**src/rtl/gpio_multi.sv**
```systemverilog
`default_nettype none
`timescale 1ns/1ps
// ============================================================================
// gpio_multi : NUM_PORTS x PORT_WIDTH GPIO controller behind one bus slave.
// Optional input debouncing when GPIO_DEBOUNCE_EN is defined.  Rev 1.0
// ============================================================================
module gpio_multi #(
   parameter int NUM_PORTS       = 3,
   parameter int PORT_WIDTH      = 8,
   parameter int SYNC_STAGES     = 2,
   parameter int DEBOUNCE_CYCLES = 16
) (
   input  logic                             clk,
   input  logic                             rst,
   input  logic                             sel_i,
   input  logic                             req_i,
   input  logic                             we_i,
   input  logic [7:0]                       addr_i,
   input  logic [31:0]                      wdata_i,
   output logic [31:0]                      rdata_o,
   output logic                             ack_o,
   output logic                             irq_o,
   input  logic [NUM_PORTS*PORT_WIDTH-1:0]  gpio_i,
   output logic [NUM_PORTS*PORT_WIDTH-1:0]  gpio_o,
   output logic [NUM_PORTS*PORT_WIDTH-1:0]  gpio_oe_o
);

   localparam int C_TOTAL = NUM_PORTS * PORT_WIDTH;

   localparam logic [2:0] C_REG_DIR    = 3'd0;
   localparam logic [2:0] C_REG_DOUT   = 3'd1;
   localparam logic [2:0] C_REG_DIN    = 3'd2;
   localparam logic [2:0] C_REG_IEN    = 3'd3;
   localparam logic [2:0] C_REG_IRISE  = 3'd4;
   localparam logic [2:0] C_REG_IFALL  = 3'd5;
   localparam logic [2:0] C_REG_STATUS = 3'd6;

   logic                  w_accept;
   logic                  w_wr;
   logic [2:0]            w_port;
   logic [2:0]            w_reg;
   logic                  w_unused;

   logic [C_TOTAL-1:0]    r_sync [SYNC_STAGES];
   logic [C_TOTAL-1:0]    w_sync_out;
   logic [C_TOTAL-1:0]    w_in_val;
   logic [C_TOTAL-1:0]    r_hist;
   logic [C_TOTAL-1:0]    w_rise;
   logic [C_TOTAL-1:0]    w_fall;

   logic [C_TOTAL-1:0]    w_dir_all;
   logic [C_TOTAL-1:0]    w_dout_all;
   logic [C_TOTAL-1:0]    w_ien_all;
   logic [C_TOTAL-1:0]    w_irise_all;
   logic [C_TOTAL-1:0]    w_ifall_all;
   logic [C_TOTAL-1:0]    w_stat_all;

   logic [PORT_WIDTH-1:0] w_rd_val;
   logic [31:0]           w_rd32;

   assign w_accept = sel_i & req_i;
   assign w_wr     = w_accept & we_i;
   assign w_port   = addr_i[7:5];
   assign w_reg    = addr_i[4:2];
   assign w_unused = ^{addr_i[1:0], wdata_i};

   always_ff @(posedge clk) begin
      if (rst) begin
         for (int s = 0; s < SYNC_STAGES; s++) r_sync[s] <= '0;
         r_hist <= '0;
      end else begin
         r_sync[0] <= gpio_i;
         for (int s = 1; s < SYNC_STAGES; s++) r_sync[s] <= r_sync[s-1];
         r_hist <= w_in_val;
      end
   end

   assign w_sync_out = r_sync[SYNC_STAGES-1];

`ifdef GPIO_DEBOUNCE_EN
   localparam int                 C_CNT_W    = $clog2(DEBOUNCE_CYCLES + 1);
   localparam logic [C_CNT_W-1:0] C_CNT_LAST = C_CNT_W'(DEBOUNCE_CYCLES - 1);

   // Counter tracks consecutive cycles the synchroniser disagrees with the filtered value.
   for (genvar i = 0; i < C_TOTAL; i++) begin : g_deb
      logic [C_CNT_W-1:0] r_cnt;
      logic               r_deb;
      always_ff @(posedge clk) begin
         if (rst) begin
            r_cnt <= '0;
            r_deb <= 1'b0;
         end else if (w_sync_out[i] == r_deb) begin
            r_cnt <= '0;
         end else if (r_cnt == C_CNT_LAST) begin
            r_cnt <= '0;
            r_deb <= w_sync_out[i];
         end else begin
            r_cnt <= r_cnt + 1'b1;
         end
      end
      assign w_in_val[i] = r_deb;
   end
`else
   assign w_in_val = w_sync_out;
`endif

   assign w_rise = w_in_val & ~r_hist;
   assign w_fall = ~w_in_val & r_hist;

   for (genvar p = 0; p < NUM_PORTS; p++) begin : g_port
      logic                  w_hit;
      logic [PORT_WIDTH-1:0] w_set;
      logic [PORT_WIDTH-1:0] w_clr;
      logic [PORT_WIDTH-1:0] r_dir, r_dout, r_ien, r_irise, r_ifall, r_stat;

      assign w_hit = w_wr && (w_port == 3'(p));
      assign w_set = (w_rise[p*PORT_WIDTH +: PORT_WIDTH] & r_irise)
                   | (w_fall[p*PORT_WIDTH +: PORT_WIDTH] & r_ifall);
      assign w_clr = (w_hit && w_reg == C_REG_STATUS) ? wdata_i[PORT_WIDTH-1:0] : '0;

      always_ff @(posedge clk) begin
         if (rst) begin
            r_dir   <= '0;
            r_dout  <= '0;
            r_ien   <= '0;
            r_irise <= '0;
            r_ifall <= '0;
            r_stat  <= '0;
         end else begin
            if (w_hit) begin
               case (w_reg)
                  C_REG_DIR:   r_dir   <= wdata_i[PORT_WIDTH-1:0];
                  C_REG_DOUT:  r_dout  <= wdata_i[PORT_WIDTH-1:0];
                  C_REG_IEN:   r_ien   <= wdata_i[PORT_WIDTH-1:0];
                  C_REG_IRISE: r_irise <= wdata_i[PORT_WIDTH-1:0];
                  C_REG_IFALL: r_ifall <= wdata_i[PORT_WIDTH-1:0];
                  default: ;
               endcase
            end
            // Set is OR-ed after the clear so a coincident edge wins.
            r_stat <= (r_stat & ~w_clr) | w_set;
         end
      end

      assign w_dir_all  [p*PORT_WIDTH +: PORT_WIDTH] = r_dir;
      assign w_dout_all [p*PORT_WIDTH +: PORT_WIDTH] = r_dout;
      assign w_ien_all  [p*PORT_WIDTH +: PORT_WIDTH] = r_ien;
      assign w_irise_all[p*PORT_WIDTH +: PORT_WIDTH] = r_irise;
      assign w_ifall_all[p*PORT_WIDTH +: PORT_WIDTH] = r_ifall;
      assign w_stat_all [p*PORT_WIDTH +: PORT_WIDTH] = r_stat;
   end

   // Ports beyond NUM_PORTS never match and therefore read as zero.
   always_comb begin
      w_rd_val = '0;
      for (int p = 0; p < NUM_PORTS; p++) begin
         if (w_port == 3'(p)) begin
            case (w_reg)
               C_REG_DIR:    w_rd_val = w_dir_all  [p*PORT_WIDTH +: PORT_WIDTH];
               C_REG_DOUT:   w_rd_val = w_dout_all [p*PORT_WIDTH +: PORT_WIDTH];
               C_REG_DIN:    w_rd_val = w_in_val   [p*PORT_WIDTH +: PORT_WIDTH];
               C_REG_IEN:    w_rd_val = w_ien_all  [p*PORT_WIDTH +: PORT_WIDTH];
               C_REG_IRISE:  w_rd_val = w_irise_all[p*PORT_WIDTH +: PORT_WIDTH];
               C_REG_IFALL:  w_rd_val = w_ifall_all[p*PORT_WIDTH +: PORT_WIDTH];
               C_REG_STATUS: w_rd_val = w_stat_all [p*PORT_WIDTH +: PORT_WIDTH];
               default:      w_rd_val = '0;
            endcase
         end
      end
      w_rd32                   = '0;
      w_rd32[PORT_WIDTH-1:0]   = w_rd_val;
   end

   always_ff @(posedge clk) begin
      if (rst) begin
         ack_o   <= 1'b0;
         rdata_o <= '0;
         irq_o   <= 1'b0;
      end else begin
         ack_o   <= w_accept;
         rdata_o <= (w_accept && !we_i) ? w_rd32 : 32'h0;
         irq_o   <= |(w_stat_all & w_ien_all);
      end
   end

   assign gpio_o    = w_dout_all;
   assign gpio_oe_o = w_dir_all;

endmodule
`default_nettype wire

```
**config.mk**
```make
export PLATFORM = ihp-sg13g2
export DESIGN_NAME = gpio_multi
export DESIGN_NICKNAME = d
export VERILOG_FILES = /design/src/rtl/gpio_multi.sv
export SDC_FILE = /design/constraint.sdc
export NUM_CORES = 1
export LEC_CHECK = 0
export ABC_CLOCK_PERIOD_IN_PS = 1170
export BUFFER_PORTS_ARGS = -buffer_cell sg13g2_buf_4
export CAP_MARGIN = 10
export CORE_AREA = 24 24 249 252
export DETAILED_ROUTE_END_ITERATION = 8
export DIE_AREA = 0 0 273 276
export PLACE_DENSITY = 0.64
export SKIP_CTS_REPAIR_TIMING = 1
export SLEW_MARGIN = 25
export SYNTH_ARGS = -nofsm -noshare
export SYNTH_HDL_FRONTEND = slang
export SYNTH_SLANG_ARGS = --single-unit
```
**constraint.sdc**
```tcl
create_clock -name clk -period 1.17 [get_ports clk]
set_input_delay 0.234 -clock clk [delete_from_list [all_inputs] [get_ports clk]]
set_output_delay 0.234 -clock clk [all_outputs]
set_load 0.01 [all_outputs]
```
Word level (Yosys, flattened, before mapping)
Memory sizes are Yosys's and may differ from the RTL's.
Cells that the tools add are included.
{"block": "word_totals", "output_inout_bits": 82, "memories": 1, "romBits": 0, "register_bits": 202, "latchBits": 0, "mem_bits_rw": 48, "input_bits": 69}
{"block": "op_classes", "shifts": 0, "mux": 14, "eq_ne": 8, "n_reduce_logical": 27, "order_cmp": 0, "n_addsub": 0, "div": 0, "bitwise_logic": 28, "mul": 0}
{"name": "r_sync", "depth": 2, "width": 24, "rd": 2, "rd_ports_with_merged_regs": 0, "write_ports": 2, "line_no": "44", "source": "logic [C_TOTAL-1:0] r_sync [SYNC_STAGES];"}
{"operator": "one-hot mux 8 bit (7 select lines)", "n": 3}
{"operator": "bitwise AND 24 bit", "n": 3}
{"operator": "bitwise AND 8 bit", "n": 9}
{"operator": "2-to-1 mux 24 bit", "n": 2}
{"operator": "2-to-1 mux 8 bit", "n": 6}
{"operator": "inverter 24 bit", "n": 2}
{"operator": "OR 8 bit", "n": 6}
{"operator": "AND reduction 2 bit", "n": 15}
{"operator": "inverter 8 bit", "n": 3}
{"operator": "OR reduction 24 bit", "n": 1}
{"operator": "equality test 3 x 2 -> 1 bit, second input constant", "n": 3}
{"operator": "equality test 3 bit, second input constant", "n": 3}
{"operator": "logical AND 1 bit", "n": 7}
{"operator": "equality test 3 x 1 -> 1 bit, second input constant", "n": 2}
{"operator": "logical NOT 3 bit", "n": 2}
{"operator": "2-to-1 mux 1 bit", "n": 3}
{"operator": "bitwise AND 1 bit", "n": 2}
{"operator": "OR 1 bit", "n": 2}
{"operator": "OR reduction 2 bit", "n": 1}
{"operator": "logical NOT 1 bit", "n": 1}
{"operator": "inverter 1 bit", "n": 1}

Logic depth before layout (Yosys ltp)
Gate-level depths: netlist of the first run.
{"block": "depth", "depth_word": 8, "ltp_mapped": 9, "depth_no_buf": 5}

Least setup slack after synthesis of the first run
Ideal clock, no wire load.
{"block": "synth_path", "path_type": "input to register", "from": "in addr_i[5]", "to": "reg g_port[2].r_ien[0]", "setup_slack_ns": 0.062, "arrival_ns": 0.982, "required_time_ns": 1.044, "cell_stages": 8, "cell_sequence": "or2_1 buf_2 nor3_1 buf_4 nor2b_1 buf_2 nand2_1 a21oi_1"}
{"block": "synth_via", "elab_chain_len": 3}
{"element": "from (decl)", "line_no": "18", "source": "input logic [7:0] addr_i,"}
{"element": "equality test 3 x 2 -> 1 bit", "line_no": "116", "source": "assign w_hit = w_wr && (w_port == 3'(p));"}
{"element": "logical AND 1 bit", "line_no": "116"}
{"element": "AND reduction 2 bit (no source line)"}
{"element": "to (signal assigned)", "line_no": "134", "source": "C_REG_IEN: r_ien <= wdata_i[PORT_WIDTH-1:0];"}
{"element": "to (decl)", "line_no": "114", "source": "logic [PORT_WIDTH-1:0] r_dir, r_dout, r_ien, r_irise, r_ifall, r_stat;"}
No other way between the ends.
A chain may end at the register's enable or synchronous reset.

Final worst setup path of the first run
{"block": "layout_path", "from": "in addr_i[2]", "to": "reg g_port[2].r_ifall[4]"}
{"block": "layout_via", "elab_chain_len": 2}
{"element": "equality test 3 bit", "line_no": "131", "source": "case (w_reg)"}
{"element": "AND reduction 2 bit (no source line)"}
{"element": "to (signal assigned)", "line_no": "136", "source": "C_REG_IFALL: r_ifall <= wdata_i[PORT_WIDTH-1:0];"}
{"element": "to (decl)", "line_no": "114"}
No other way between the ends.

==> impl_metrics.tcl, run 1 <==
set metrics [dict create \
    floorplan.initialDensity_pct 40.0 \
    post-route-period-util_pct 93.7 \
    synthToLayoutAreaGrowth_pct 29.9 \
    io-pin-count 151 \
    fillCellCount 2805 \
    worst-path-stages 8 \
    vias_per_cell 5.61 \
    cts-root-to-sink-buffers 3 \
    sequential_cell_area_sq_mm 0.0111 \
    syn-instance-count 1168 \
    cts_num_sinks 226 \
    max_cap_viol_count 0 \
    final.min_clock_period_ps 1100 \
    hold_path.class "input pin to flip-flop" \
    antenna_found_initial 0 \
    route.final.wire_length_um 49000 \
    floorplan.die.height_um 276 \
    cell_internal_pwr_uw 15600 \
    numCtsBuffers 38 \
    port_buffers 100 \
    num_vias 9196 \
    maximum_clock_skew_at_final_layout_ps 10.8 \
    mostFrequentLayoutCells "sg13g2_nand2_1, sg13g2_dfrbpq_1, sg13g2_tiehi" \
    taps 0 \
    place_hpwl_um 38900 \
    clkLatencyLatePin_ps 300 \
    hold_violations 0 \
    setup_total_negative_slack_ps 0 \
    worst-path-buf-inv 3 \
    detailedPlace.worstSlack_ps -192 \
    worst_stage_delay_on_the_critical_path_ps 200 \
    final.hold.worst_slack_ps 90.5 \
    ys_warn_count 1 \
    setup_slack_ps 73.3 \
    crit_arrival_ps 1270 \
    post_synth_instance_area_sq_mm 0.0201 \
    fanout_violations 0 \
    clk_pin_slew_worst_paths_ps 30 \
    die_area_sq_mm 0.0753 \
    power.share.switching_pct 15.6 \
    timing.setup.critical_path_class "input pin to flip-flop" \
    drive_above_1_share_pct 15.5 \
    post_layout_total_power_uw 18500 \
    synth_seq_cells 226 \
    final_area_sq_mm 0.0261 \
    first_iter_violations 372 \
    start_kind "input pin" \
    ff2ff_setup_slack_ps 160 \
    worst_slew_margin_rel_pct 91.5 \
    seq_power_share_pct 57.5 \
    die_w_um 273 \
    wl_per_cell_um 29.9 \
    netSwitchingPower_uw 2890 \
    layout.cells.most_common "sg13g2_nand2_1" \
    route.antenna.remaining_nets 0 \
    rows 59 \
    ys_seq_area_share_pct 55.2 \
    whs_path_depth 2 \
    num-nets-final 1705 \
    synthFlopType "sg13g2_dfrbpq_1" \
    diodes 0 \
    leakagePower_uw 1.66 \
    achievable-frequency_ghz 0.912 \
    multi_input_area_sq_mm 0.00782 \
    rsz0062_at_grt "no" \
    postPlaceCellArea_sq_mm 0.0243 \
    ys_types 32 \
    comb_power_share_pct 4.4 \
    setup_viol 0 \
    peakVddDrop_mv 49.4 \
    cp.required_ps 1340 \
    grt_start_max_net_pins 9 \
    p_per_cell_area_mw_per_mm2 709 \
    clock_power_share_pct 38.1 \
    worst_r2r_path_depth 5 \
    fp.coreArea_sq_mm 0.0501 \
    run_status "finished, final reports clean" \
    route.detailed.drc 0 \
    crit_path_max_fanout 8 \
    synth.avg_cell_area_sq_um 17.2 \
    grt_first_pass_wirelength_um 71600 \
    first_global_vias 9327 \
    critical-path-top-delay-family "simple AND/OR/NAND/NOR gates" \
    report.final.slew_viol_count 0 \
    crit_path_end_kind "flip-flop" \
    globalRoute.totalOverflow 0 \
    h_tree_levels 3 \
    path_cells "buf_4, nor2b_1, and2_1, buf_2, buf_1, nand2_2, nand2_1, a21oi_1" \
    library_cell_used_as_clock_root_buffer "sg13g2_buf_8" \
    clock_tree_from_tritoncts "done" \
    critical_path.slowest_cell "sg13g2_nor2b_1" \
    grt.total_usage_pct 8.44 \
    max_slew.worst_pin.slew_ps 212 \
    place_congestion 0.512 \
    first_pass_iters 4 \
]
[state kept, by name (all words and copies together) (netlist names)]
| name | flops |
|---|---|
| g_port.r_dir | 24 |
| g_port.r_ifall | 24 |
| r_hist | 24 |
| g_port.r_dout | 24 |
| g_port.r_stat | 24 |
| irq_o | 1 |
| r_sync | 48 |
| g_port.r_irise | 24 |
| ack_o | 1 |
| g_port.r_ien | 24 |
| rdata_o | 8 |
[routing by layer]
layer | track usage, % | routed length (um)
Metal5 | 0 | 46
Metal4 | 0 | 1130
Metal3 | 15.1 | 23900
Metal2 | 19.0 | 24000
[synth_stat cells (12+ instances only)]
master | n | area, sq um
sg13g2_mux4_1 | 12 | 457
sg13g2_nor2b_1 | 127 | 1150
sg13g2_dfrbpq_1 | 226 | 11100
sg13g2_buf_1 | 75 | 544
sg13g2_a22oi_1 | 71 | 770
sg13g2_nand3_1 | 46 | 417
sg13g2_mux2_1 | 30 | 544
sg13g2_o21ai_1 | 29 | 263
sg13g2_nand2_2 | 13 | 142
sg13g2_a21oi_1 | 151 | 1370
sg13g2_nor2_1 | 12 | 87.1
sg13g2_and2_1 | 14 | 127
sg13g2_nand2_1 | 281 | 2040
sg13g2_buf_2 | 23 | 209
[cell type report]
cell class | count | area share, %
inverter | 4 | 0.0836
sequential | 226 | 42.5
clock buffer | 42 | 6.56
multi-input combinational | 820 | 30.0
timing repair buffer | 296 | 13.9
tie | 250 | 6.96
[cells by family after synthesis]
family                 Yosys count  synth area share (%)
AOI/OAI and AO/OA              260                  12.6
muxes                           42                  4.99
DFF                            226                  55.2
other                            2                0.0724
and+or+nand+nor                518                  21.4
buffers and inverters          120                  5.73
[stage by stage]
stage / cells / util [%]
floorplan: 1416 / -
global placement: 1596 / 48.6
detailed placement: 1596 / 48.6
CTS: 1638 / 52.0
global route: 1638 / 52.0
finish: 1638 / 52.0
[worst register-to-register path, stage delays in order, from the launching register on]
cell	delay, ps
sg13g2_dfrbpq_1	200
sg13g2_mux2_1	170
sg13g2_a221oi_1	140
sg13g2_a21oi_1	60
sg13g2_o21ai_1	100
sg13g2_nand3_1	180
[power groups by stage]
stage | Sequential [uW] | Combinational [uW] | Clock (uW)
2_1_floorplan | 10700 | 491 | 0
3_3_place_gp | 10700 | 783 | 0
3_5_place_dp | 10700 | 786 | 0
4_1_cts | 10600 | 788 | 7090
5_1_grt | 10600 | 881 | 7380
6_report | 10600 | 810 | 7040
[worst paths after layout]
check | from | to
worst max register to register | g_port[0].r_dout[5]$_SDFFE_PP0P_ | rdata_o[5]$_SDFF_PP0_
worst min-delay path | gpio_i[2] | r_sync[0][2]$_SDFF_PP0_
worst max-delay path | addr_i[2] | g_port[2].r_ifall[4]$_SDFFE_PP0P_
worst min register to register | r_sync[0][12]$_SDFF_PP0_ | r_sync[0][36]$_SDFF_PP0_
No activity file was read; power rests on OpenSTA's default activity.
==> inputs of run 2 (changes only) <==
Settings changed: ABC_CLOCK_PERIOD_IN_PS 1170 to 900.
Clock period 1.17 ns to 0.9 ns, I/O delays scaled along.
==> run 2 against run 1 <==
The flow now finishes with violations (negative setup slack). Sequential cell count stayed put. Core utilization up 2.9 points. Non-clock buffer count increased by 74. First-iteration DRC count grew 37%. Critical path depth down 3. Cell count is 4.5% higher. Die area stayed put. Final area is 5.5% higher. Wire length grew 4.5%. Hold slack got worse by 51 ps. Register-to-register slack got worse by 180 ps. Clock-buffer cell count is the same. Critical endpoint is now rdata_o[6]$_SDFF_PP0_. Largest cell class unchanged.
==> impl_metrics.tcl, run 2 (synthesized netlist as in run 1, its figures left out) <==
set metrics [dict create \
    run_status "finished with violations" \
    failed_checks "negative setup slack" \
    max_cap_viol_count 0 \
    route.detailed.drc 0 \
    worst_stage_delay_on_the_critical_path_ps 240 \
    cts-root-to-sink-buffers 3 \
    num-nets-final 1779 \
    floorplan.initialDensity_pct 40.0 \
    taps 0 \
    grt_start_max_net_pins 9 \
    report.final.slew_viol_count 0 \
    final.min_clock_period_ps 918 \
    hold_path.class "input pin to flip-flop" \
    post-route-period-util_pct 102 \
    layout.cells.most_common "sg13g2_nand2_1" \
    fanout_violations 0 \
    die_w_um 273 \
    setup_viol 3 \
    path_cells "mux2_1, a22oi_1, o21ai_1, nand2_1, nand3_1" \
    floorplan.die.height_um 276 \
    fp.coreArea_sq_mm 0.0501 \
    num_vias 9558 \
    clkLatencyLatePin_ps 300 \
    drive_above_1_share_pct 21.4 \
    crit_arrival_ps 1090 \
    wl_per_cell_um 29.9 \
    diodes 0 \
    setup_total_negative_slack_ps -24.8 \
    worst_slew_margin_rel_pct 91.0 \
    clk_pin_slew_worst_paths_ps 30 \
    maximum_clock_skew_at_final_layout_ps 11.4 \
    vias_per_cell 5.58 \
    first_iter_violations 509 \
    route.final.wire_length_um 51200 \
    finalCoreUtilization_pct 54.9 \
    p_per_cell_area_mw_per_mm2 878 \
    setup_slack_ps -17.9 \
    crit_path_max_fanout 4 \
    clock_tree_from_tritoncts "done" \
    h_tree_levels 3 \
    start_kind "flip-flop" \
    antenna_found_initial 0 \
    grt.total_usage_pct 8.86 \
    place_congestion 0.513 \
    critical-path-top-delay-family "compound AO/OA/AOI/OAI gates" \
    rsz0062_at_grt "yes" \
    finish.cell_count_without_fillers 1712 \
    achievable-frequency_ghz 1.09 \
    critical_path.slowest_cell "sg13g2_dfrbpq_1" \
    grt_first_pass_wirelength_um 75500 \
    place_hpwl_um 40400 \
    rows 59 \
    globalRoute.totalOverflow 0 \
    synthToLayoutAreaGrowth_pct 37.1 \
    mostFrequentLayoutCells "sg13g2_nand2_1, sg13g2_tiehi, sg13g2_dfrbpq_1" \
    io-pin-count 151 \
    library_cell_used_as_clock_root_buffer "sg13g2_buf_8" \
    die_area_sq_mm 0.0753 \
    max_slew.worst_pin.slew_ps 225 \
    first_pass_iters 5 \
    hold_violations 0 \
    route.antenna.remaining_nets 0 \
    numCtsBuffers 38 \
    crit_path_end_kind "flip-flop" \
    regMostFlops "r_sync" \
    flip_flop_count_of_the_largest_register_all_copies_and_words_added 48 \
    port_buffers 100 \
    leakagePower_uw 1.60 \
    first_global_vias 9802 \
    peakVddDrop_mv 16.6 \
    placed_cells_incl_taps 1666 \
    timing.setup.critical_path_class "flip-flop to flip-flop" \
    worst-path-buf-inv 0 \
    cp.required_ps 1070 \
    cts_num_sinks 226 \
]
==> run 2: changes by cell type in the layout (fill, tap and decap cells not counted), sizes merged <==
cell         change
buf             +73
dlygate4sd3      +1
==> run 2: per-stage QoR <==
| stage | cell area [sq um] | setup slack, ps | hold WS [ps] | total power [uW] |
|---|---|---|---|---|
| after floorplan | 22300 | -125 | 246 | 14600 |
| after global placement | 25100 | -320 | 248 | 15000 |
| after detailed placement | 25100 | -355 | 248 | 15000 |
| after CTS | 26800 | -72.3 | -4.50 | 24100 |
| after global routing | 27500 | -61.6 | 2.38 | 24700 |
| final | 27500 | -17.9 | 39.1 | 24100 |
==> run 2: final timing paths <==
check | start | end | slack (ps) | cells after the start
worst max register to register | r_sync[0][30]$_SDFF_PP0_ | rdata_o[6]$_SDFF_PP0_ | -20 | 5
worst min-delay path | gpio_i[8] | r_sync[0][8]$_SDFF_PP0_ | 40 | 2
worst max-delay path | r_sync[0][30]$_SDFF_PP0_ | rdata_o[6]$_SDFF_PP0_ | -20 | 5
worst min register to register | r_sync[0][17]$_SDFF_PP0_ | r_sync[0][41]$_SDFF_PP0_ | 250 | 1
==> run 2: layer usage <==
layer   vias up  GRT usage (%)  part of all wire (%)  wire (um)
Metal2     4313           20.9                    50      25800
Metal5        -              0                 0.014          7
Metal3      248           15.0                    46      23800
Metal1     4995              -                     -          -
Metal4        2              0                   3.2       1640
==> run 2: final cells by class <==
cell class                 count  area (sq um)
clock buffer                  42          1710
tie                          250          1810
timing repair buffer         370          4860
fill                        2765         22600
inverter                       4          23.6
multi-input combinational    820          7960
sequential                   226         11100
==> run 2: where the power goes <==
part           switching [uW]  internal [uW]
combinational             639            551
clock                    3080           6050
sequential               51.8          13800
total                    3770          20400
